$ cat src/rtl/stream_demux_pkg.sv
// Shared types and constants for the two-port byte-stream demultiplexer.
//   demux_state_t : packet framing state (between packets / inside a packet)
//   PORT0, PORT1  : route encodings matching the sel input
package stream_demux_pkg;

  typedef enum logic [0:0] {
    IDLE = 1'b0,
    BUSY = 1'b1
  } demux_state_t;

  localparam logic PORT0 = 1'b0;
  localparam logic PORT1 = 1'b1;

endpackage

$ cat src/rtl/demux_out_stage.sv
// One-entry registered output slice with a delivered-packet counter.
// Ports:
//   clk, reset          : rising-edge clock, synchronous active-high reset
//   load                : an accepted input beat is routed to this slice this cycle
//   in_data, in_last    : beat to capture on load
//   out_ready           : downstream accepts the held beat
//   out_data/valid/last : registered output beat
//   pkt_cnt             : packets whose last beat was loaded into this slice (wraps)
//   can_load            : slice is empty or draining this cycle, so it may take a beat
module demux_out_stage #(
  parameter int unsigned WIDTH = 8,
  parameter int unsigned CNT_W = 8
) (
  input  logic             clk,
  input  logic             reset,
  input  logic             load,
  input  logic [WIDTH-1:0] in_data,
  input  logic             in_last,
  input  logic             out_ready,
  output logic [WIDTH-1:0] out_data,
  output logic             out_valid,
  output logic             out_last,
  output logic [CNT_W-1:0] pkt_cnt,
  output logic             can_load
);

  logic [WIDTH-1:0] data_q, data_d;
  logic             last_q, last_d;
  logic             valid_q, valid_d;
  logic [CNT_W-1:0] cnt_q, cnt_d;

  always_comb begin
    data_d  = data_q;
    last_d  = last_q;
    valid_d = valid_q;
    cnt_d   = cnt_q;
    // A load in the same cycle as a drain wins: valid stays high with the new beat.
    if (load) begin
      data_d  = in_data;
      last_d  = in_last;
      valid_d = 1'b1;
      if (in_last) begin
        cnt_d = cnt_q + CNT_W'(1);
      end
    end else if (out_ready) begin
      valid_d = 1'b0;
    end
  end

  always_ff @(posedge clk) begin
    if (reset) begin
      data_q  <= '0;
      last_q  <= 1'b0;
      valid_q <= 1'b0;
      cnt_q   <= '0;
    end else begin
      data_q  <= data_d;
      last_q  <= last_d;
      valid_q <= valid_d;
      cnt_q   <= cnt_d;
    end
  end

  assign out_data  = data_q;
  assign out_last  = last_q;
  assign out_valid = valid_q;
  assign pkt_cnt   = cnt_q;
  assign can_load  = !valid_q || out_ready;

endmodule

$ cat src/rtl/stream_demux2.sv
// Steers one valid/ready byte stream to one of two registered output ports.
// The port is chosen from sel on a packet's first beat and held until its last beat.
// Ports:
//   clk, reset                     : rising-edge clock, synchronous active-high reset
//   sel                            : route of the packet starting now (0 -> port 0)
//   in_data, in_valid, in_last     : input beat
//   in_ready                       : input beat accepted when in_valid && in_ready
//   outN_data, outN_valid, outN_last, outN_ready : registered output port N
//   pkt_cntN                       : packets fully loaded into port N (wraps)
module stream_demux2
  import stream_demux_pkg::*;
#(
  parameter int unsigned WIDTH = 8,
  parameter int unsigned CNT_W = 8
) (
  input  logic             clk,
  input  logic             reset,
  input  logic             sel,
  input  logic [WIDTH-1:0] in_data,
  input  logic             in_valid,
  input  logic             in_last,
  output logic             in_ready,
  output logic [WIDTH-1:0] out0_data,
  output logic             out0_valid,
  output logic             out0_last,
  input  logic             out0_ready,
  output logic [WIDTH-1:0] out1_data,
  output logic             out1_valid,
  output logic             out1_last,
  input  logic             out1_ready,
  output logic [CNT_W-1:0] pkt_cnt0,
  output logic [CNT_W-1:0] pkt_cnt1
);

  demux_state_t state_q, state_d;
  logic         route_q, route_d;
  logic         target;
  logic         accept;
  logic         load0, load1;
  logic         can_load0, can_load1;

  // State register
  always_ff @(posedge clk) begin
    if (reset) begin
      state_q <= IDLE;
      route_q <= PORT0;
    end else begin
      state_q <= state_d;
      route_q <= route_d;
    end
  end

  // Next-state logic
  always_comb begin
    state_d = state_q;
    route_d = route_q;
    unique case (state_q)
      IDLE: begin
        // Single-beat packets never leave IDLE.
        if (accept && !in_last) begin
          state_d = BUSY;
          route_d = sel;
        end
      end
      BUSY: begin
        if (accept && in_last) begin
          state_d = IDLE;
        end
      end
      default: state_d = IDLE;
    endcase
  end

  // Outputs: target select, in_ready mux and per-port loads
  always_comb begin
    target   = (state_q == IDLE) ? sel : route_q;
    // Only the target port's readiness gates the input.
    in_ready = !reset && ((target == PORT1) ? can_load1 : can_load0);
    accept   = in_valid && in_ready;
    load0    = accept && (target == PORT0);
    load1    = accept && (target == PORT1);
  end

  demux_out_stage #(
    .WIDTH(WIDTH),
    .CNT_W(CNT_W)
  ) u_stage0 (
    .clk      (clk),
    .reset    (reset),
    .load     (load0),
    .in_data  (in_data),
    .in_last  (in_last),
    .out_ready(out0_ready),
    .out_data (out0_data),
    .out_valid(out0_valid),
    .out_last (out0_last),
    .pkt_cnt  (pkt_cnt0),
    .can_load (can_load0)
  );

  demux_out_stage #(
    .WIDTH(WIDTH),
    .CNT_W(CNT_W)
  ) u_stage1 (
    .clk      (clk),
    .reset    (reset),
    .load     (load1),
    .in_data  (in_data),
    .in_last  (in_last),
    .out_ready(out1_ready),
    .out_data (out1_data),
    .out_valid(out1_valid),
    .out_last (out1_last),
    .pkt_cnt  (pkt_cnt1),
    .can_load (can_load1)
  );

endmodule
$ cat config.mk
export PLATFORM = asap7
export DESIGN_NAME = stream_demux2
export DESIGN_NICKNAME = d
export VERILOG_FILES = /design/src/rtl/stream_demux_pkg.sv /design/src/rtl/demux_out_stage.sv /design/src/rtl/stream_demux2.sv
export SDC_FILE = /design/constraint.sdc
export NUM_CORES = 1
export LEC_CHECK = 0
export BUFFER_PORTS_ARGS = -buffer_cell BUFx4_ASAP7_75t_R
export CAP_MARGIN = 20
export CELL_PAD_IN_SITES_DETAIL_PLACEMENT = 0
export CELL_PAD_IN_SITES_GLOBAL_PLACEMENT = 1
export CORE_ASPECT_RATIO = 1.5
export CORE_MARGIN = 2
export CORE_UTILIZATION = 41
export CORNER = WC
export DETAILED_ROUTE_END_ITERATION = 10
export PLACE_DENSITY = 0.79
export SYNTH_ARGS = -nofsm -noshare
export SYNTH_HDL_FRONTEND = slang
export SYNTH_SLANG_ARGS = --single-unit
$ cat constraint.sdc
# times in ps, capacitances in fF
create_clock -name clk -period 540 [get_ports clk]
set_clock_uncertainty 20 [all_clocks]
set_input_delay 81 -clock clk [delete_from_list [all_inputs] [get_ports clk]]
set_output_delay 81 -clock clk [all_outputs]
set_load 5 [all_outputs]
==> flow_summary.json, run 1 <==
{
  "portBuffers": 51,
  "yosysWarnings": 1,
  "cp_cell_sequence": "INVx2 > AND2x2 > OR3x1 > AOI21x1 > BUFx4",
  "drtPass1Iterations": 2,
  "layout_common_cells": "51 x BUFx4, 43 x INVx1, 38 x DFFHQNx1, 23 x OA211x2, 15 x NAND2x1",
  "cp-end-kind": "output port",
  "finalCritPeriodShare": 0.885,
  "fin_nets": 277,
  "synth-async-reset-ratio": 0,
  "post-dp-hpwl_um": 431,
  "start_util": 0.431,
  "wl_m2_um": 204,
  "fp-row-count": 36,
  "timing.rr.start": "u_stage1.out_valid$_SDFFE_PP0P_",
  "synth.net_count": 246,
  "vias": 1915,
  "grt_pass1_vias": 1839,
  "worstPathRequired_ps": 439,
  "grt_overflow": 0,
  "synth_top_cell_area_share": 0.398,
  "grtUsageTotal": 0.0465,
  "crit_type": "reg -> out",
  "cts_hold_buf": 0,
  "p_leak_nw": 482,
  "setup.worst_path.start": "state_q$_SDFF_PP0_",
  "path_clk_slew_ps": 51,
  "total_power_uw": 127,
  "crit_buf_inv": 2,
  "min_from": "reset",
  "drcViolationCount": 0,
  "cts_setup_buffers": 0,
  "synth_area_leader_cell": "DFFHQNx1",
  "cts_buffer_depth": 2,
  "cts_made_buffers": 5,
  "powerDensity_nw_per_um2": 3820,
  "maxSlewViolCount": 0,
  "whs_ps": 16.0,
  "slowest_delay_ps": 104,
  "syn_area_um2": 27.8,
  "htreeDepth": 2,
  "area_growth_pct": 19.7,
  "hold_path.class": "in -> reg",
  "tightest_slew_ps": 152,
  "rsz0062_at_grt": "false",
  "clock_sinks": 38,
  "layout_commonest_cell": "BUFx4",
  "die-area_um2": 151,
  "fin_tns_setup_ps": 0,
  "cts_root_buf": "BUFx2",
  "grt_max_degree": 34,
  "drt-wirelength-per-cell_um": 1.64,
  "ant_nets": 0,
  "cts_tree": "built",
  "fillers": 379,
  "ys_seq_area_frac": 0.398,
  "crit_path_max_fanout": 7,
  "peakVddDrop_uv": 1070,
  "finalSetupViolations": 0,
  "gp_congestion": 0.511,
  "routed_wl_um": 548,
  "maxCapViolations": 0,
  "startpoint_type": "register",
  "die_x_um": 10.7,
  "finalHoldViolCount": 0,
  "multiInputGateArea_um2": 12.2,
  "drive_gt1_frac": 0.420,
  "synth-seq-cells": 38,
  "status": "finished clean",
  "drt-vias-per-instance": 5.73,
  "placed_area_um2": 32.8,
  "clock_latency_ps": 78,
  "crit_slowest_cell": "DFFHQNx1",
  "wl_m4_um": 51,
  "max-slew-margin-rel": 0.524,
  "die_height_um": 14.1,
  "final-seq-area_um2": 11.1,
  "wl_m3_um": 259,
  "grt_pass1_wl_um": 898,
  "core-area_um2": 64.6,
  "arrival_ps": 377,
  "design_area_um2": 33.3,
  "fmax_mhz": 2090,
  "ys.flop_type": "DFFHQNx1",
  "syn_inst": 231,
  "ys_top_cells_by_area": "DFFHQNx1 40%, OA211x2 9.6%, INVx1 6.8%, BUFx3 4.7%, NAND2x1 4.7%",
  "cts-resized-gates": 0,
  "dr.first_iter.drc_count": 26,
  "cp_top_family": "flip-flops",
  "diodes": 0,
  "io_pins": 52,
  "period_minus_slack_ps": 478,
  "synth_area_per_cell_um2": 0.120,
  "synth_cell_types": 27
}
[kinds of logic (layout without fill, tap and decap cells)]
logic type,after synthesis,after routing,share of synthesized area
flip-flops,38,38,0.398
XOR/XNOR,3,3,0.0183
AO/OA/AOI/OAI,45,45,0.185
AND/OR/NAND/NOR,70,70,0.235
buffers and inverters,75,106,0.164
[layout make-up]
cell class                 instances  area share
multi-input combinational        118       0.366
clock buffer                       7      0.0153
tap                               72      0.0630
sequential                        38       0.333
timing repair buffer              54       0.163
inverter                          45      0.0604
[final timing paths]
check	to	slack, ps	cells past startpoint
max	in_ready	62	5
min	u_stage1.out_valid$_SDFFE_PP0P_	16	2
max reg2reg	state_q$_SDFF_PP0_	112	6
min reg2reg	u_stage1.out_last$_SDFFE_PP0P_	84	3
[metal layers]
metal  part of all wire  global-route usage  vias to the layer above
M3                 0.47              0.0901                       96
M4                0.093              0.0220                       30
M1                    -                   -                      793
M2                 0.37              0.0929                      996
M5                0.057              0.0232                        0
M6                    0                   0                        0
M7                    0                   0                        -
[synthesized netlist by cell type, drive strengths merged, types with 3 or more instances]
| cell type | count |
|---|---|
| NAND2 | 15 |
| OR2 | 12 |
| AND5 | 3 |
| XNOR2 | 3 |
| OR3 | 7 |
| OA211 | 23 |
| NOR2 | 6 |
| OA21 | 3 |
| OR4 | 6 |
| AND2 | 7 |
| BUF | 30 |
| DFFHQN | 38 |
| AND3 | 8 |
| AO21 | 10 |
| INV | 45 |
| AOI21 | 4 |
[power by group]
group          internal, mW  switching, mW  total, mW
sequential           0.0693        0.00175     0.0711
clock                0.0102         0.0200     0.0302
combinational        0.0118         0.0138     0.0260
total                0.0913         0.0356      0.127
[flip-flops by register name (all words and copies together) (netlist names)]
signal and count:
u_stage0.out_data 8, u_stage0.pkt_cnt 8, u_stage1.out_data 8, u_stage1.pkt_cnt 8, route_q 1, state_q 1, u_stage0.out_last 1, u_stage0.out_valid 1
u_stage1.out_last 1, u_stage1.out_valid 1
[metrics by stage]
step,util,instances,setup WS [ps]
after detailed placement,0.508,327,96.9
after CTS,0.516,334,60.1
after global routing,0.516,334,42.0
final,0.516,334,61.8
after global placement,0.508,327,96.4
after floorplan,-,231,150
Note: power is estimated with default switching activity, not from simulation.
==> inputs of run 2 (changes only) <==
ABC_AREA = 1   (was default)
CORE_UTILIZATION = 42   (was 41)
PLACE_DENSITY = 0.81   (was 0.79)
==> run 2 against run 1 <==
  * Worst setup slack worse by 16 ps
  * Fmax down 3.2%
  * Power down 2.0%
  * Final cell count up 9.9%
  * Sequential cell count unchanged
  * Combinational power down 10%
  * Synthesized cell count up 2.6%
  * Non-clock buffer count up 4
  * Largest power group unchanged
  * Critical path type unchanged
  * Routed wire length up 1.5%
  * Register-to-register slack worse by 46 ps
  * Design area up 12%
==> flow_summary.json, run 2 <==
{
  "hold_path.class": "in -> reg",
  "power.share.clock": 0.254,
  "synth-async-reset-ratio": 0,
  "io_pins": 52,
  "clock_sinks": 38,
  "synth_area_per_cell_um2": 0.125,
  "startpoint_type": "register",
  "drive_gt1_frac": 0.338,
  "cts_hold_buf": 0,
  "drt-wirelength-per-cell_um": 1.51,
  "post-place-cells": 359,
  "portBuffers": 51,
  "syn_area_um2": 29.7,
  "powerDensity_nw_per_um2": 3350,
  "ys_top_cells_by_area": "DFFHQNx1 37%, AOI21x1 9.8%, INVx1 7.7%, NOR2x1 7.7%, NAND2x1 5.0%",
  "yosysWarnings": 1,
  "grt_pass1_vias": 1973,
  "maxCapViolations": 0,
  "p_leak_nw": 521,
  "clock_latency_ps": 78,
  "path_clk_slew_ps": 54,
  "synth-seq-cells": 38,
  "ant_nets": 0,
  "final-seq-area_um2": 11.1,
  "multiInputGateArea_um2": 15.2,
  "cts-resized-gates": 0,
  "start_util": 0.437,
  "p_comb_frac": 0.187,
  "cts_setup_buffers": 0,
  "grt_max_degree": 28,
  "cp_cell_sequence": "NOR2x1 > NOR2x2 > AND2x4 > NOR2x2 > BUFx4",
  "routed_wl_um": 556,
  "die_height_um": 14.3,
  "layout_commonest_cell": "INVx1",
  "cts_made_buffers": 5,
  "max-slew-margin-rel": 0.305,
  "cts_buffer_depth": 2,
  "die-area_um2": 155,
  "diodes": 0,
  "worstPathRequired_ps": 439,
  "synth.net_count": 252,
  "switching_share": 0.288,
  "cp-end-kind": "output port",
  "wl_m3_um": 273,
  "grt_overflow": 0,
  "vias": 1964,
  "synth_top_cell_area_share": 0.373,
  "fin_nets": 307,
  "gp_congestion": 0.508,
  "synth_common_cells": "52 x INVx1, 38 x DFFHQNx1, 26 x NOR2x1",
  "grt_pass1_wl_um": 922,
  "grtUsageTotal": 0.0449,
  "crit_path_max_fanout": 4,
  "drt-vias-per-instance": 5.35,
  "rsz0062_at_grt": "false",
  "seqPwrFrac": 0.558,
  "finalCritPeriodShare": 0.915,
  "synth_area_leader_cell": "DFFHQNx1",
  "arrival_ps": 393,
  "fin_tns_setup_ps": 0,
  "crit_top_cell": "NOR2x2",
  "slowest_delay_ps": 111,
  "finalSetupViolations": 0,
  "layoutNonFillerInstCount": 367,
  "crit_slowest_cell": "DFFHQNx1",
  "crit_type": "reg -> out",
  "yosysMostFrequentCell": "INVx1",
  "fmax_mhz": 2020,
  "wl_m2_um": 218,
  "drcViolationCount": 0,
  "area_growth_pct": 25.5,
  "finalHoldViolCount": 0,
  "p_int_uw": 88.3,
  "p_switching_uw": 36.0,
  "fillers": 399,
  "syn_inst": 237,
  "wl_m4_um": 38,
  "die_x_um": 10.9,
  "cts_tree": "built",
  "drtPass1Iterations": 2,
  "cts_root_buf": "BUFx2",
  "core-area_um2": 68.0,
  "htreeDepth": 2,
  "dr.first_iter.drc_count": 10,
  "ys.flop_type": "DFFHQNx1",
  "period_minus_slack_ps": 494,
  "fp-row-count": 37,
  "status": "finished clean",
  "tightest_slew_ps": 223,
  "maxSlewViolCount": 0,
  "post-dp-hpwl_um": 453,
  "peakVddDrop_uv": 1160,
  "ys_seq_area_frac": 0.373,
  "layout_common_cells": "52 x INVx1, 51 x BUFx4, 38 x DFFHQNx1, 26 x NOR2x1, 25 x AOI21x1",
  "synth_cell_types": 25
}
==> run 2: cell count changes in the layout (fill, tap and decap cells not counted), sizes merged, moves of 8 or more <==
cell,previous run,this run
OA21,3,11
OAI21,2,11
XOR2,0,9
NOR2,6,28
OA211,23,0
INV,45,55
OR2,12,0
AOI21,4,25
==> run 2: logic make-up (layout without fill, tap and decap cells) <==
group	count (synthesis)	count (layout)	synth area share
AOI/OAI and AO/OA	62	62	0.247
buffers and inverters	64	120	0.114
DFF	38	38	0.373
and+or+nand+nor	63	63	0.212
xor gates and xnor gates	10	10	0.0541
==> run 2: worst max-delay path, delay by kind of cell, from the launching register on <==
kind / cells / cell delay (ps)
DFF: 1 / 111
buffers and inverters: 1 / 52
and+or+nand+nor: 4 / 151
==> run 2: final cells by class <==
class,instances,share of cell area
multi-input cells,135,0.409
flip-flops and latches,38,0.298
repair buffers,58,0.156
inverters,54,0.0642
well taps,74,0.0579
clock buffers,7,0.0137
clock inverters,1,0.00196
==> run 2: per-stage QoR <==
stage | hold WS (ps) | total power [mW] | setup WS [ps] | area (um2) | utilization
final | 17.3 | 0.125 | 46.0 | 37.2 | 0.548
after global routing | 13.5 | 0.129 | 29.1 | 37.2 | 0.548
after CTS | 16.4 | 0.126 | 42.3 | 37.2 | 0.548
after detailed placement | 64.8 | 0.0963 | 72.2 | 36.7 | 0.539
after global placement | 64.4 | 0.0963 | 77.7 | 36.7 | 0.539
after floorplan | 60.9 | 0.0886 | 120 | 29.7 | -
==> run 2: power groups by stage <==
stage               registers [mW]  logic [mW]  clock network, mW
floorplan                   0.0724      0.0162                  0
global placement            0.0726      0.0237                  0
detailed placement          0.0726      0.0238                  0
CTS                         0.0697      0.0238             0.0325
global route                0.0699      0.0247             0.0341
finish                      0.0697      0.0234             0.0317
==> run 2: metal layers <==
metal,share of wire,GRT usage,vias up
M3,0.49,0.0913,71
M2,0.39,0.0896,1023
M1,-,-,839
M5,0.047,0.0175,0
M4,0.068,0.0197,31
M7,0,0,-
M6,0,0,0
==> run 2: path summary, 6_finish.rpt <==
path | startpoint | endpoint | slack, ps | depth (start not counted)
setup / recovery | state_q$_SDFF_PP0_ | in_ready | 46 | 5
hold / removal | in_data[0] | u_stage1.out_data[0]$_SDFFE_PP0P_ | 17 | 3
hold reg to reg | u_stage0.out_data[1]$_SDFFE_PP0P_ | u_stage0.out_data[1]$_SDFFE_PP0P_ | 64 | 1
setup reg to reg | state_q$_SDFF_PP0_ | u_stage1.pkt_cnt[5]$_SDFFE_PP0P_ | 67 | 8
==> inputs of run 3 (changes only) <==
CORE_MARGIN = 1.2   (was 2)
==> run 3 against run 2 <==
  * Power rose by 6.7%
  * Global-route usage increased by 1.5 points
  * Die area is 24% lower
  * Non-clock buffer count down 2
  * Largest power group unchanged
  * Utilization is 0.11 points higher
==> flow_summary.json, run 3 (same netlist as run 2, synthesis figures left out) <==
{
  "worstPathRequired_ps": 439,
  "gp_congestion": 0.515,
  "fin_tns_setup_ps": 0,
  "area_growth_pct": 25.8,
  "finalCritPeriodShare": 0.913,
  "wl_m2_um": 212,
  "cp_cell_sequence": "NOR2x1 > NOR2x2 > AND2x4 > NOR2x2 > BUFx4",
  "rsz0062_at_grt": "false",
  "startpoint_type": "register",
  "wl_m3_um": 252,
  "drive_gt1_frac": 0.331,
  "drt-vias-per-instance": 5.36,
  "finalHoldViolCount": 0,
  "slowest_delay_ps": 110,
  "drcViolationCount": 0,
  "hold_path.class": "in -> reg",
  "final-seq-area_um2": 11.1,
  "tightest_slew_ps": 222,
  "crit_cells": 5,
  "seqPwrFrac": 0.523,
  "reg2reg_to": "u_stage1.pkt_cnt[4]$_SDFFE_PP0P_",
  "crit_buf_inv": 1,
  "powerDensity_nw_per_um2": 3570,
  "cts_tree": "built",
  "io_pins": 52,
  "layout_commonest_cell": "INVx1",
  "hold_path_depth": 3,
  "reg2reg_setup_slack_ps": 66,
  "grt_pass1_vias": 2040,
  "clock_sinks": 38,
  "cts_hold_buf": 0,
  "final_core_util": 0.549,
  "place_ws_ps": 71.3,
  "routed_wl_um": 522,
  "multiInputGateArea_um2": 15.2,
  "die-area_um2": 118,
  "post-place-cells": 357,
  "timing.rr.start": "state_q$_SDFF_PP0_",
  "layout_common_cells": "52 x INVx1, 51 x BUFx4, 38 x DFFHQNx1, 26 x NOR2x1, 25 x AOI21x1",
  "crit_slowest_cell": "DFFHQNx1",
  "grt_max_degree": 28,
  "grt_overflow": 0,
  "fp-row-count": 37,
  "arrival_ps": 392,
  "die_x_um": 9.26,
  "dr.first_iter.drc_count": 21,
  "path_clk_slew_ps": 54,
  "wl_m4_um": 34,
  "p_int_uw": 97.0,
  "grtUsageTotal": 0.0600,
  "cp-end-kind": "output port",
  "clock_latency_ps": 79,
  "grt_pass1_wl_um": 921,
  "post-dp-hpwl_um": 411,
  "vias": 1951,
  "fillers": 392,
  "max-slew-margin-rel": 0.306,
  "cts-resized-gates": 0,
  "maxCapViolations": 0,
  "whs_ps": 15.9,
  "core-area_um2": 68.0,
  "peakVddDrop_uv": 1070,
  "cts_setup_buffers": 0,
  "crit_path_max_fanout": 4,
  "cts_buffer_depth": 2,
  "cts_made_buffers": 5,
  "diodes": 0,
  "fmax_mhz": 2030,
  "crit_top_cell": "NOR2x2",
  "ant_nets": 0,
  "period_minus_slack_ps": 493,
  "drtPass1Iterations": 3,
  "r2r_cells": 8,
  "fin_nets": 305,
  "htreeDepth": 2,
  "layoutNonFillerInstCount": 364,
  "worstSetupEndpoint": "in_ready",
  "power.share.clock": 0.302,
  "drt-wirelength-per-cell_um": 1.43,
  "finalSetupViolations": 0,
  "fin_ws_ps": 46.8,
  "switching_share": 0.268,
  "portBuffers": 51,
  "crit_type": "reg -> out",
  "cts_root_buf": "BUFx2",
  "cp_top_family": "simple AND/OR/NAND/NOR gates",
  "die_height_um": 12.7,
  "maxSlewViolCount": 0,
  "start_util": 0.437,
  "p_comb_frac": 0.175,
  "status": "finished clean",
  "p_leak_nw": 526,
  "p_switching_uw": 35.7,
  "setup.worst_path.start": "state_q$_SDFF_PP0_"
}
==> run 3: changes by cell type in the layout (fill, tap and decap cells not counted) <==
cell    change
BUFx3       -1
BUFx2       -4
INVx3       -1
BUFx5       +1
BUFx10      +2
==> run 3: stage by stage <==
step           power [mW]  area (um2)
2_1_floorplan      0.0886        29.7
3_3_place_gp       0.0961        36.5
3_5_place_dp       0.0962        36.5
4_1_cts             0.135        37.3
5_1_grt             0.138        37.3
6_report            0.133        37.3
==> run 3: layer usage <==
metal | global-route usage | share of wire
M7 | 0 | 0
M6 | 0 | 0
M5 | 0.0245 | 0.044
M4 | 0.0216 | 0.065
M3 | 0.121 | 0.48
M2 | 0.126 | 0.41
==> run 3: final cells by class <==
class,count,share of cell area
repair buffers,56,0.152
multi-input cells,135,0.408
flip-flops and latches,38,0.297
well taps,74,0.0578
clock buffers,7,0.0207
inverters,54,0.0641
==> run 3: worst min path at each step <==
| stage | start | end | slack, ps |
|---|---|---|---|
| detailed placement | u_stage0.out_data[7]$_SDFFE_PP0P_ | u_stage0.out_data[7]$_SDFFE_PP0P_ | 65 |
| global route | in_data[4] | u_stage1.out_data[4]$_SDFFE_PP0P_ | 10 |
| CTS | in_data[1] | u_stage1.out_data[1]$_SDFFE_PP0P_ | 14 |
| floorplan | u_stage0.pkt_cnt[5]$_SDFFE_PP0P_ | u_stage0.pkt_cnt[5]$_SDFFE_PP0P_ | 61 |
| finish | in_data[2] | u_stage1.out_data[2]$_SDFFE_PP0P_ | 16 |
| global placement | u_stage0.pkt_cnt[5]$_SDFFE_PP0P_ | u_stage0.pkt_cnt[5]$_SDFFE_PP0P_ | 65 |
==> run 3: worst register-to-register path: stages (launching register included) <==
cell	delay, ps
DFFHQNx1	110
NOR2x1	44
NOR2x2	41
INVx2	26
AND4x1	56
BUFx5	61
AND2x4	53
NAND2x1	18
AOI21x1	18
==> run 3: power groups by stage <==
stage	Sequential (mW)	Combinational [mW]	Clock, mW
3_3_place_gp	0.0726	0.0235	0
5_1_grt	0.0699	0.0246	0.0432
6_report	0.0697	0.0233	0.0402
2_1_floorplan	0.0724	0.0162	0
4_1_cts	0.0697	0.0236	0.0412
3_5_place_dp	0.0726	0.0236	0
